<file path="config.mk">
export PLATFORM = asap7
export DESIGN_NAME = mips_fetch_unit
export DESIGN_NICKNAME = d
export VERILOG_FILES = /design/src/rtl/mips_mc_pkg.sv /design/src/rtl/flopenr.sv /design/src/rtl/mips_fetch_unit.sv
export SDC_FILE = /design/constraint.sdc
export NUM_CORES = 1
export LEC_CHECK = 0
export ABC_AREA = 1
export BUFFER_PORTS_ARGS = -buffer_cell BUFx2_ASAP7_75t_R
export CORE_MARGIN = 1.5
export CORE_UTILIZATION = 45
export CORNER = TC
export DETAILED_ROUTE_END_ITERATION = 8
export GPL_TIMING_DRIVEN = 0
export HOLD_SLACK_MARGIN = 3.0
export PLACE_DENSITY_LB_ADDON = 0.1
export SLEW_MARGIN = 20
export SYNTH_ARGS = -nofsm -noshare
export SYNTH_HDL_FRONTEND = slang
export SYNTH_SLANG_ARGS = --single-unit
</file>
<file path="constraint.sdc">
# times in ps, capacitances in fF
create_clock -name Clk -period 170 [get_ports Clk]
set_input_delay 0 -clock Clk [delete_from_list [all_inputs] [get_ports Clk]]
set_output_delay 0 -clock Clk [all_outputs]
set_load 2 [all_outputs]
</file>
<file path="src/rtl/mips_mc_pkg.sv">
// Shared multicycle MIPS definitions: next-PC select encodings, IR field positions, opcodes.
package mips_mc_pkg;

  typedef enum logic [1:0] {
    PCSRC_ALURES = 2'b00,
    PCSRC_ALUOUT = 2'b01,
    PCSRC_JUMP   = 2'b10,
    PCSRC_HOLD   = 2'b11
  } pcsrc_t;

  localparam int OPCODE_MSB = 31;
  localparam int OPCODE_LSB = 26;
  localparam int RS_MSB     = 25;
  localparam int RS_LSB     = 21;
  localparam int RT_MSB     = 20;
  localparam int RT_LSB     = 16;
  localparam int RD_MSB     = 15;
  localparam int RD_LSB     = 11;
  localparam int IMM_MSB    = 15;
  localparam int FUNCT_MSB  = 5;
  localparam int JADDR_MSB  = 25;

  localparam logic [5:0] OP_RTYPE = 6'h00;
  localparam logic [5:0] OP_J     = 6'h02;
  localparam logic [5:0] OP_BEQ   = 6'h04;
  localparam logic [5:0] OP_ADDI  = 6'h08;
  localparam logic [5:0] OP_LW    = 6'h23;
  localparam logic [5:0] OP_SW    = 6'h2b;

endpackage

</file>
<file path="src/rtl/flopenr.sv">
// Enable register with synchronous reset to a fixed value; q follows d one cycle after an enabled edge.
module flopenr #(
  parameter int               WIDTH     = 32,
  parameter logic [WIDTH-1:0] RESET_VAL = '0
) (
  input  logic             clk,
  input  logic             reset,
  input  logic             en,
  input  logic [WIDTH-1:0] d,
  output logic [WIDTH-1:0] q
);

  always_ff @(posedge clk) begin
    if (reset)   q <= RESET_VAL;
    else if (en) q <= d;
  end

endmodule

</file>
<file path="src/rtl/mips_fetch_unit.sv">
// Multicycle MIPS fetch stage: PC/IR/MDR registers, IR field slicing, memory address mux; 1-cycle register
// latency, stalls the controller while mem_ready is low. Optional counters under MIPS_PERF_CNT_EN.
module mips_fetch_unit
  import mips_mc_pkg::*;
#(
  parameter int               WIDTH    = 32,
  parameter logic [WIDTH-1:0] RESET_PC = 32'h0000_0000
) (
  input  logic             Clk,
  input  logic             Reset,
  input  logic             PCWrite,
  input  logic             Branch,
  input  logic             Zero,
  input  logic             IorD,
  input  logic             IRWrite,
  input  logic [1:0]       PCSrc,
  input  logic [WIDTH-1:0] ALUResult,
  input  logic [WIDTH-1:0] ALUOut,
  input  logic [WIDTH-1:0] mem_rdata,
  input  logic             mem_ready,
  output logic [WIDTH-1:0] mem_addr,
  output logic             mem_req,
  output logic             stall,
  output logic [WIDTH-1:0] PC,
  output logic [WIDTH-1:0] Instr,
  output logic [WIDTH-1:0] Data,
  output logic [5:0]       Opcode,
  output logic [5:0]       Funct,
  output logic [4:0]       Rs,
  output logic [4:0]       Rt,
  output logic [4:0]       Rd,
  output logic [15:0]      Imm
`ifdef MIPS_PERF_CNT_EN
  ,
  output logic [31:0]      cycle_count,
  output logic [31:0]      instr_count
`endif
);

  logic             pc_en;
  logic             ir_en;
  logic             mdr_en;
  logic [WIDTH-1:0] pc_next;

  assign mem_addr = IorD ? ALUOut : PC;
  assign mem_req  = IRWrite | IorD;
  assign stall    = mem_req & ~mem_ready;

  // PCSRC_HOLD makes the enable irrelevant, so it is masked here rather than muxed.
  assign pc_en  = (PCWrite | (Branch & Zero)) & ~stall & (pcsrc_t'(PCSrc) != PCSRC_HOLD);
  assign ir_en  = IRWrite & mem_ready;
  assign mdr_en = mem_ready;

  always_comb begin
    pc_next = PC;
    case (pcsrc_t'(PCSrc))
      PCSRC_ALURES: pc_next = ALUResult;
      PCSRC_ALUOUT: pc_next = ALUOut;
      // PC has already been incremented in fetch, so its top nibble is that of PC+4.
      PCSRC_JUMP:   pc_next = {PC[WIDTH-1 -: 4], Instr[JADDR_MSB:0], 2'b00};
      PCSRC_HOLD:   pc_next = PC;
      default:      pc_next = PC;
    endcase
  end

  flopenr #(.WIDTH(WIDTH), .RESET_VAL(RESET_PC)) u_pc_reg (
    .clk(Clk), .reset(Reset), .en(pc_en), .d(pc_next), .q(PC)
  );

  flopenr #(.WIDTH(WIDTH), .RESET_VAL('0)) u_ir_reg (
    .clk(Clk), .reset(Reset), .en(ir_en), .d(mem_rdata), .q(Instr)
  );

  flopenr #(.WIDTH(WIDTH), .RESET_VAL('0)) u_mdr_reg (
    .clk(Clk), .reset(Reset), .en(mdr_en), .d(mem_rdata), .q(Data)
  );

  assign Opcode = Instr[OPCODE_MSB:OPCODE_LSB];
  assign Rs     = Instr[RS_MSB:RS_LSB];
  assign Rt     = Instr[RT_MSB:RT_LSB];
  assign Rd     = Instr[RD_MSB:RD_LSB];
  assign Imm    = Instr[IMM_MSB:0];
  assign Funct  = Instr[FUNCT_MSB:0];

`ifdef MIPS_PERF_CNT_EN
  always_ff @(posedge Clk) begin
    if (Reset) begin
      cycle_count <= '0;
      instr_count <= '0;
    end else begin
      cycle_count <= cycle_count + 32'd1;
      if (ir_en) instr_count <= instr_count + 32'd1;
    end
  end
`endif

endmodule

</file>
==> impl_metrics.json, run 1 <==
{
  "powerDensity_nw_per_um2": 13700,
  "wirelength_um": 3190,
  "rsz0062_at_grt": "yes",
  "hold_path.class": "in -> reg",
  "fin_skew_ps": 5.24,
  "period_share": 1.17,
  "power_switching_mw": 0.698,
  "rows": 49,
  "outcome": "complete, but fails checks",
  "cp-end-kind": "output port",
  "grt_overflow": 0,
  "violations": "negative setup slack",
  "vias": 9086,
  "htreeDepth": 3,
  "die_x_um": 16.5,
  "drtPass1Iterations": 4,
  "cts_root_buf": "BUFx4",
  "crit_fanout": 2,
  "drc": 0,
  "p_leak_nw": 157,
  "slew_headroom": 0.687,
  "power_mw": 2.06,
  "start_util": 0.459,
  "synthCells": 707,
  "cpPeakStageDelay_ps": 64,
  "finalCriticalPeriod_ps": 199,
  "power.internal_mw": 1.36,
  "cts_buffers": 9,
  "ys_seq_area_frac": 0.343,
  "dp.cells": 1082,
  "crit_chain": "NOR2x1 > AO21x1 > BUFx3",
  "critical_path_buf_inv_count": 1,
  "cp_top_family": "flip-flops",
  "boundaryPins": 279,
  "critPathRequiredTime_ps": 170,
  "dp_hpwl_um": 1910,
  "worstSkewPairLatency_ps": 69,
  "dr_wl_m4_um": 319,
  "setup_viol": 133,
  "drt_iter0_drc": 113,
  "report.final.slew_viol_count": 0,
  "power_frac_comb": 0.434,
  "placed_cell_area_um2": 105,
  "num-fill-cells": 702,
  "wl_m3_um": 1660,
  "pwr-share-seq": 0.365,
  "wl_m2_um": 1010,
  "n_antenna_cell": 0,
  "vias_per_cell": 5.93,
  "grt_max_degree": 19,
  "place_congestion": 0.568,
  "yosysUniqueCellTypes": 24,
  "io_buffers": 277,
  "netlist_area_um2": 81.6,
  "clk_pin_slew_ps": 33,
  "switching_share": 0.339,
  "postRouteAntennaNets": 0,
  "cp.arrival_ps": 199,
  "path_class": "reg -> out",
  "layout_setup_ws_ps": -29.5,
  "drive_gt1_frac": 0.680,
  "numClockSinks": 96,
  "cp_slowest_cell": "DFFHQNx1",
  "die_y_um": 16.5,
  "post-place-ws_ps": -44.2,
  "cts_tree": "done",
  "p_clk_frac": 0.201,
  "drv_cap": 0,
  "top_layer_used": "M5",
  "avgSynthCellArea_um2": 0.115,
  "dieArea_um2": 271,
  "finalHoldViolCount": 0,
  "instances_no_fill": 1533,
  "fin_area_um2": 151,
  "grt_pass1_vias": 8386,
  "layout_common_cells": "BUFx2 (463), BUFx3 (237), DFFHQNx1 (96), NOR2x1 (92), BUFx6f (91)",
  "post-route-util": 0.846,
  "track_usage": 0.125,
  "final_nets": 1536,
  "syn2layout_area_growth_pct": 84.4,
  "worst_pin_slew_ps": 100,
  "synth-seq-cells": 96,
  "synth.net_count": 813,
  "core-area_um2": 178,
  "wire_per_inst_um": 2.08,
  "final_common_cell": "BUFx2",
  "peakVddDrop_mv": 5.70,
  "crit_path_start_kind": "register",
  "yosys_warnings": 1,
  "cts_buffer_depth": 2,
  "fmax_mhz": 5010,
  "grt_pass1_wl_um": 4230
}
## kinds of logic (layout without fill, tap and decap cells)
kind of cell / Yosys count / count (layout) / share of synthesized area
AND/OR/NAND/NOR: 241 / 241 / 0.289
buffers and inverters: 201 / 929 / 0.147
AO/OA/AOI/OAI: 169 / 169 / 0.221
flip-flops: 96 / 96 / 0.343
## metrics by stage
step / hold WS [ps] / setup TNS, ps
after CTS: -30.2 / -1458
after global placement: 28.9 / -1184
after global routing: 2.78 / -2953
after detailed placement: 28.9 / -1226
after floorplan: 10.7 / 0
final: 4.85 / -1676
## flip-flops by register name, indices dropped and copies added (netlist names)
signal,cells
u_mdr_reg.q,32
u_ir_reg.q,32
u_pc_reg.q,32
## path summary, 6_finish.rpt
path	slack, ps	from	cells after the start	to
worst min register to register	66	u_mdr_reg.q[14]$_SDFFE_PP0P_	2	u_mdr_reg.q[14]$_SDFFE_PP0P_
worst max register to register	-9	u_ir_reg.q[2]$_SDFFE_PP0P_	7	u_pc_reg.q[4]$_SDFFE_PP0P_
worst min-delay path	5	ALUOut[0]	7	u_pc_reg.q[0]$_SDFFE_PP0P_
worst max-delay path	-29	u_pc_reg.q[9]$_SDFFE_PP0P_	3	mem_addr[9]
## Yosys cell counts
cell type / number / area share
BUFx2: 75 / 0.067
NOR2x2: 2 / 0.0036
AO21x1: 32 / 0.034
INVx3: 1 / 0.00089
NOR2x1: 92 / 0.099
INVx1: 114 / 0.061
BUFx6f: 2 / 0.0036
BUFx4f: 3 / 0.0043
AOI21x1: 2 / 0.0029
NAND2x2: 1 / 0.0018
OA211x2: 32 / 0.046
BUFx4: 1 / 0.0013
INVx2: 2 / 0.0014
BUFx3: 1 / 0.0011
NAND2x1: 112 / 0.12
NAND3x2: 1 / 0.0036
NAND3x1: 27 / 0.053
OA21x2: 64 / 0.080
BUFx12f: 2 / 0.0064
AND2x2: 5 / 0.0054
OAI22x1: 6 / 0.011
OAI21x1: 33 / 0.047
NOR3x2: 1 / 0.0036
DFFHQNx1: 96 / 0.34
## power by group through the flow
stage	Sequential [mW]	Clock, mW	Combinational, mW
finish	0.751	0.413	0.892
global route	0.754	0.432	0.922
global placement	0.777	0	0.553
floorplan	0.775	0	0.364
CTS	0.750	0.409	0.790
detailed placement	0.778	0	0.554
## worst register-to-register path, stage by stage (launching register included)
cell	delay (ps)
DFFHQNx1	62
INVx2	17
BUFx6f	20
BUFx6f	16
NAND2x2	8
NAND3x1	18
NOR2x1	15
NOR2x1	11
## layout make-up
| cell class | count | area, um2 | area share |
|---|---|---|---|
| clock buffers | 10 | 1.04 | 0.00687 |
| well taps | 98 | 2.86 | 0.0190 |
| multi-input cells | 410 | 43.1 | 0.286 |
| flip-flops and latches | 96 | 28.0 | 0.186 |
| inverters | 117 | 5.64 | 0.0375 |
| clock inverters | 6 | 1.37 | 0.00910 |
| repair buffers | 713 | 61.2 | 0.407 |
| plain buffers | 83 | 7.39 | 0.0491 |
## repair_timing
| action | in CTS | in global routing |
|---|---|---|
| hold buffers | 239 | 74 |
| gates resized for setup | 263 | 80 |
| pin swaps | 10 | 42 |
| setup endpoints to repair | 137 | 183 |
| setup buffers | 90 | 42 |
| endpoints found under the hold margin | 96 | 26 |
## per-layer routing
layer / vias up / global-route usage
M7: - / 0
M3: 611 / 0.272
M6: 0 / 0
M2: 4676 / 0.241
M1: 3602 / -
M5: 0 / 0.0447
M4: 197 / 0.0473
No activity file was read; power rests on OpenSTA's default activity.
==> run 2, diff against run 1 <==
Settings changed: CORE_UTILIZATION 45 to 40, SKIP_LAST_GASP set to 1.
==> run 2 against run 1 <==
  * The flow still finishes with violations (negative setup slack)
  * Die area is 10% higher
  * Sequential share of layout area is 0.42 points higher
  * Worst hold slack worse by 2.0 ps
  * Register-to-register slack got worse by 4 ps
  * Wire length fell by 6.8%
  * Flip-flop and latch count stayed put
  * Non-clock buffer count down 34
  * Core utilization shrank 11 points
  * Sequential power about the same
  * Clock power increased by 20%
  * Via count fell by 1.7%
  * Combinational power decreased by 3.6%
==> impl_metrics.json, run 2 (same netlist as run 1, synthesis figures left out) <==
{
  "htreeDepth": 3,
  "drt_iter0_drc": 94,
  "final_nets": 1502,
  "path_class": "reg -> out",
  "cts_tree": "done",
  "power_mw": 2.11,
  "wl_m2_um": 1050,
  "finalSetupTns_ps": -1474,
  "worst_pin_slew_ps": 89.3,
  "power_switching_mw": 0.671,
  "peakVddDrop_mv": 6.85,
  "wire_per_inst_um": 1.97,
  "rows": 52,
  "whs_ps": 2.88,
  "reg.largest.list": "u_ir_reg.q: 32 flops, u_mdr_reg.q: 32 flops, u_pc_reg.q: 32 flops",
  "grt_pass1_vias": 8165,
  "slew_headroom": 0.721,
  "fin_skew_ps": 4.96,
  "boundaryPins": 279,
  "cp-end-kind": "output port",
  "syn2layout_area_growth_pct": 80.4,
  "drtPass1Iterations": 4,
  "hold_path.class": "in -> reg",
  "numClockSinks": 96,
  "track_usage": 0.111,
  "finalCriticalPeriod_ps": 195,
  "drv_cap": 0,
  "setup_viol": 107,
  "period_share": 1.15,
  "grt_pass1_wl_um": 4240,
  "dieArea_um2": 299,
  "cp_top_family": "flip-flops",
  "p_clk_frac": 0.236,
  "cts_root_buf": "BUFx4",
  "drc": 0,
  "cpPeakStageDelay_ps": 64,
  "cts_buffers": 9,
  "grt_overflow": 0,
  "crit_path_start_kind": "register",
  "violations": "negative setup slack",
  "start_util": 0.408,
  "clk_pin_slew_ps": 34,
  "postRouteAntennaNets": 0,
  "n_antenna_cell": 0,
  "pwr-share-seq": 0.356,
  "wirelength_um": 2970,
  "core-area_um2": 200,
  "rsz0062_at_grt": "yes",
  "cts_buffer_depth": 2,
  "fmax_mhz": 5120,
  "dr_wl_m4_um": 280,
  "report.final.slew_viol_count": 0,
  "die_x_um": 17.3,
  "cp.arrival_ps": 195,
  "vias_per_cell": 5.94,
  "drive_gt1_frac": 0.668,
  "power.internal_mw": 1.43,
  "outcome": "complete, but fails checks",
  "final_common_cell": "BUFx2",
  "worstSkewPairLatency_ps": 67,
  "dp_hpwl_um": 1960,
  "critPathRequiredTime_ps": 170,
  "layout_setup_ws_ps": -25.3,
  "crit_chain": "NOR2x1 > AO21x1 > BUFx3",
  "top_layer_used": "M5",
  "layout_common_cells": "BUFx2 (460), BUFx3 (211), DFFHQNx1 (96), NAND2x1 (93), NOR2x1 (92)",
  "cp_slowest_cell": "DFFHQNx1",
  "num-fill-cells": 953,
  "critical_path_buf_inv_count": 1,
  "post-route-util": 0.736,
  "power_frac_comb": 0.408,
  "finalHoldViolCount": 0,
  "powerDensity_nw_per_um2": 14300,
  "grt_max_degree": 18,
  "place_congestion": 0.561,
  "die_y_um": 17.3,
  "switching_share": 0.319,
  "crit_fanout": 2,
  "wl_m3_um": 1460,
  "vias": 8935,
  "p_leak_nw": 153,
  "io_buffers": 277
}
==> run 2: path summary, 6_finish.rpt <==
check / from / endpoint / slack (ps) / cells after the start
worst max-delay path: u_pc_reg.q[9]$_SDFFE_PP0P_ / mem_addr[9] / -25 / 3
worst min-delay path: ALUOut[1] / u_pc_reg.q[1]$_SDFFE_PP0P_ / 3 / 7
worst max register to register: u_ir_reg.q[4]$_SDFFE_PP0P_ / u_pc_reg.q[6]$_SDFFE_PP0P_ / -13 / 7
worst min register to register: u_mdr_reg.q[20]$_SDFFE_PP0P_ / u_mdr_reg.q[20]$_SDFFE_PP0P_ / 66 / 2
==> run 2: timing repair <==
action | 4_1_cts | 5_1_grt
endpoints found under the setup margin | 134 | 161
pin swaps | 0 | 35
endpoints found under the hold margin | 96 | 23
gates resized for setup | 240 | 71
setup buffers | 92 | 26
hold buffers | 240 | 50
==> run 2: cell type report <==
cell class	instances	area (um2)	area share
Tap cell	104	3.03	0.0206
Clock inverter	4	0.685	0.00465
Timing Repair Buffer	682	58.3	0.396
Multi-Input combinational cell	410	42.8	0.290
Clock buffer	11	1.79	0.0122
Sequential cell	96	28.0	0.190
Buffer	80	7.13	0.0484
Inverter	117	5.61	0.0381
==> run 2: through the flow <==
step | worst slack (ps) | cells | area [um2]
global route | -34.0 | 1504 | 147
finish | -25.3 | 1504 | 147
CTS | -23.3 | 1431 | 138
global placement | -44.6 | 1088 | 105
detailed placement | -46.9 | 1088 | 105
floorplan | 0.673 | 707 | 81.7
==> run 2: power by group through the flow <==
stage / combinational [mW] / sequential [mW] / clock, mW
6_report: 0.860 / 0.750 / 0.496
5_1_grt: 0.892 / 0.752 / 0.519
3_5_place_dp: 0.555 / 0.777 / 0
3_3_place_gp: 0.555 / 0.777 / 0
4_1_cts: 0.783 / 0.750 / 0.497
2_1_floorplan: 0.364 / 0.775 / 0
==> run 2: routing by layer <==
layer	global-route usage	vias to the layer above
M1	-	3535
M2	0.227	4593
M3	0.229	617
M4	0.0340	190
M5	0.0479	0
M6	0	0
M7	0	-
==> run 2: worst reg2reg max path: stages (launching register included) <==
cell      delay [ps]
DFFHQNx1          62
INVx2             20
BUFx3             22
BUFx6f            16
NAND2x2            9
NAND3x1           17
NOR2x1            14
NOR2x1            13
==> run 3, diff against run 2 <==
Settings changed: GPL_TIMING_DRIVEN 0 to not set, SKIP_CTS_REPAIR_TIMING set to 1.
==> run 3 against run 2 <==
  * The run ends with negative hold slack, negative setup slack unresolved
  * Critical path depth unchanged
  * Worst hold slack got worse by 30 ps
  * Clock skew increased by 0.064 ps
  * Die area unchanged
  * Power decreased by 7.5%
  * Non-clock buffer count decreased by 145
  * Final cell count decreased by 9.6%
  * Sequential share of layout area increased by 1.7 points
  * Via count decreased by 9.3%
  * First-iteration DRC count decreased by 22%
  * Critical endpoint is now mem_addr[1]
  * Largest power group unchanged
==> impl_metrics.json, run 3 (same netlist as run 1, synthesis figures left out) <==
{
  "grt_max_degree": 33,
  "cpPeakStageDelay_ps": 65,
  "htreeDepth": 3,
  "rsz0062_at_grt": "yes",
  "path_class": "reg -> out",
  "outcome": "complete, but fails checks",
  "clk_pin_slew_ps": 33,
  "reg.largest.list": "u_ir_reg.q: 32 flops, u_mdr_reg.q: 32 flops, u_pc_reg.q: 32 flops",
  "vias": 8102,
  "fin_skew_ps": 5.02,
  "critPathRequiredTime_ps": 170,
  "post-place-ws_ps": -6.95,
  "power_frac_comb": 0.392,
  "start_util": 0.408,
  "cp-end-kind": "output port",
  "dieArea_um2": 299,
  "final_nets": 1357,
  "cts_buffer_depth": 2,
  "switching_share": 0.337,
  "grt_pass1_vias": 6410,
  "instances_no_fill": 1360,
  "cts_buffers": 9,
  "grt_overflow": 0,
  "rows": 52,
  "report.final.slew_viol_count": 0,
  "power_mw": 1.95,
  "p_leak_nw": 136,
  "pwr-share-seq": 0.387,
  "postRouteAntennaNets": 0,
  "numClockSinks": 96,
  "die_x_um": 17.3,
  "io_buffers": 278,
  "placed_cell_area_um2": 103,
  "final_common_cell": "BUFx2",
  "place_congestion": 0.571,
  "drive_gt1_frac": 0.627,
  "whs_ps": -27.5,
  "finalCriticalPeriod_ps": 196,
  "n_antenna_cell": 0,
  "drt_iter0_drc": 73,
  "drv_cap": 0,
  "vias_per_cell": 5.96,
  "finalSetupTns_ps": -1264,
  "cts_tree": "done",
  "p_clk_frac": 0.221,
  "layout_common_cells": "BUFx2 (374), BUFx3 (148), NAND2x1 (106), DFFHQNx1 (96), BUFx6f (95)",
  "dp_hpwl_um": 1880,
  "power.internal_mw": 1.29,
  "die_y_um": 17.3,
  "post-route-util": 0.676,
  "crit_chain": "NOR2x1 > AO21x1 > BUFx3",
  "cp_slowest_cell": "DFFHQNx1",
  "violations": "negative hold slack, negative setup slack",
  "worst_pin_slew_ps": 75.5,
  "period_share": 1.15,
  "core-area_um2": 200,
  "crit_fanout": 2,
  "cts_root_buf": "BUFx4",
  "layout_setup_ws_ps": -26.0,
  "setup_viol": 114,
  "peakVddDrop_mv": 5.65,
  "wire_per_inst_um": 1.96,
  "hold_path.class": "in -> reg",
  "syn2layout_area_growth_pct": 65.8,
  "drc": 0,
  "crit_path_start_kind": "register",
  "drtPass1Iterations": 3,
  "dp.cells": 1049,
  "powerDensity_nw_per_um2": 14400,
  "fin_area_um2": 135,
  "power_switching_mw": 0.656,
  "track_usage": 0.0896,
  "cp.arrival_ps": 196,
  "grt_pass1_wl_um": 3460,
  "finalHoldViolCount": 21,
  "worstSkewPairLatency_ps": 68,
  "fmax_mhz": 5100,
  "slew_headroom": 0.764,
  "wirelength_um": 2660,
  "boundaryPins": 279
}
run 3: cell count changes in the layout (fill, tap and decap cells not counted), moves of 8 or more:
cell,previous run,this run
BUFx2,460,374
BUFx3,211,148
BUFx6f,86,95
INVx1,84,75
INVx2,32,40
NAND2x1,93,106
NAND2x2,20,7
run 3: final timing paths:
check / from / to / slack [ps] / cells after the start
min: ALUResult[7] / u_pc_reg.q[7]$_SDFFE_PP0P_ / -27 / 5
max: u_pc_reg.q[1]$_SDFFE_PP0P_ / mem_addr[1] / -26 / 3
min reg2reg: u_mdr_reg.q[12]$_SDFFE_PP0P_ / u_mdr_reg.q[12]$_SDFFE_PP0P_ / 66 / 2
max reg2reg: u_ir_reg.q[1]$_SDFFE_PP0P_ / u_pc_reg.q[3]$_SDFFE_PP0P_ / -9 / 6
run 3: worst max-delay path, delay by kind of cell (launching register included):
| kind | cells | cell delay, ps |
|---|---|---|
| flip-flops | 1 | 65 |
| AO/OA/AOI/OAI | 1 | 24 |
| buffers and inverters | 1 | 20 |
| AND/OR/NAND/NOR | 1 | 17 |
run 3: metal layers:
layer  vias up  wire length (um)  share of wire  GRT usage
M4         186               230          0.086     0.0340
M2        4140               980           0.37      0.197
M6           0                 0              0          0
M1        3245                 -              -          -
M5           0               161          0.060     0.0392
M7           -                 0              0          0
M3         531              1290           0.48      0.169
run 3: power groups by stage:
stage               clock network, mW  registers [mW]  logic, mW
floorplan                           0           0.775      0.364
global placement                    0           0.778      0.545
detailed placement                  0           0.778      0.547
CTS                             0.436           0.750      0.550
global route                    0.454           0.756      0.796
finish                          0.430           0.753      0.764
run 3: area by class of cell:
class | count | area, um2
Tap cell | 104 | 3.03
Sequential cell | 96 | 28.0
Fill cell | 1043 | 64.8
Inverter | 117 | 5.76
Clock buffer | 10 | 1.12
Multi-Input combinational cell | 410 | 42.0
Clock inverter | 6 | 1.37
Timing Repair Buffer | 617 | 54.1
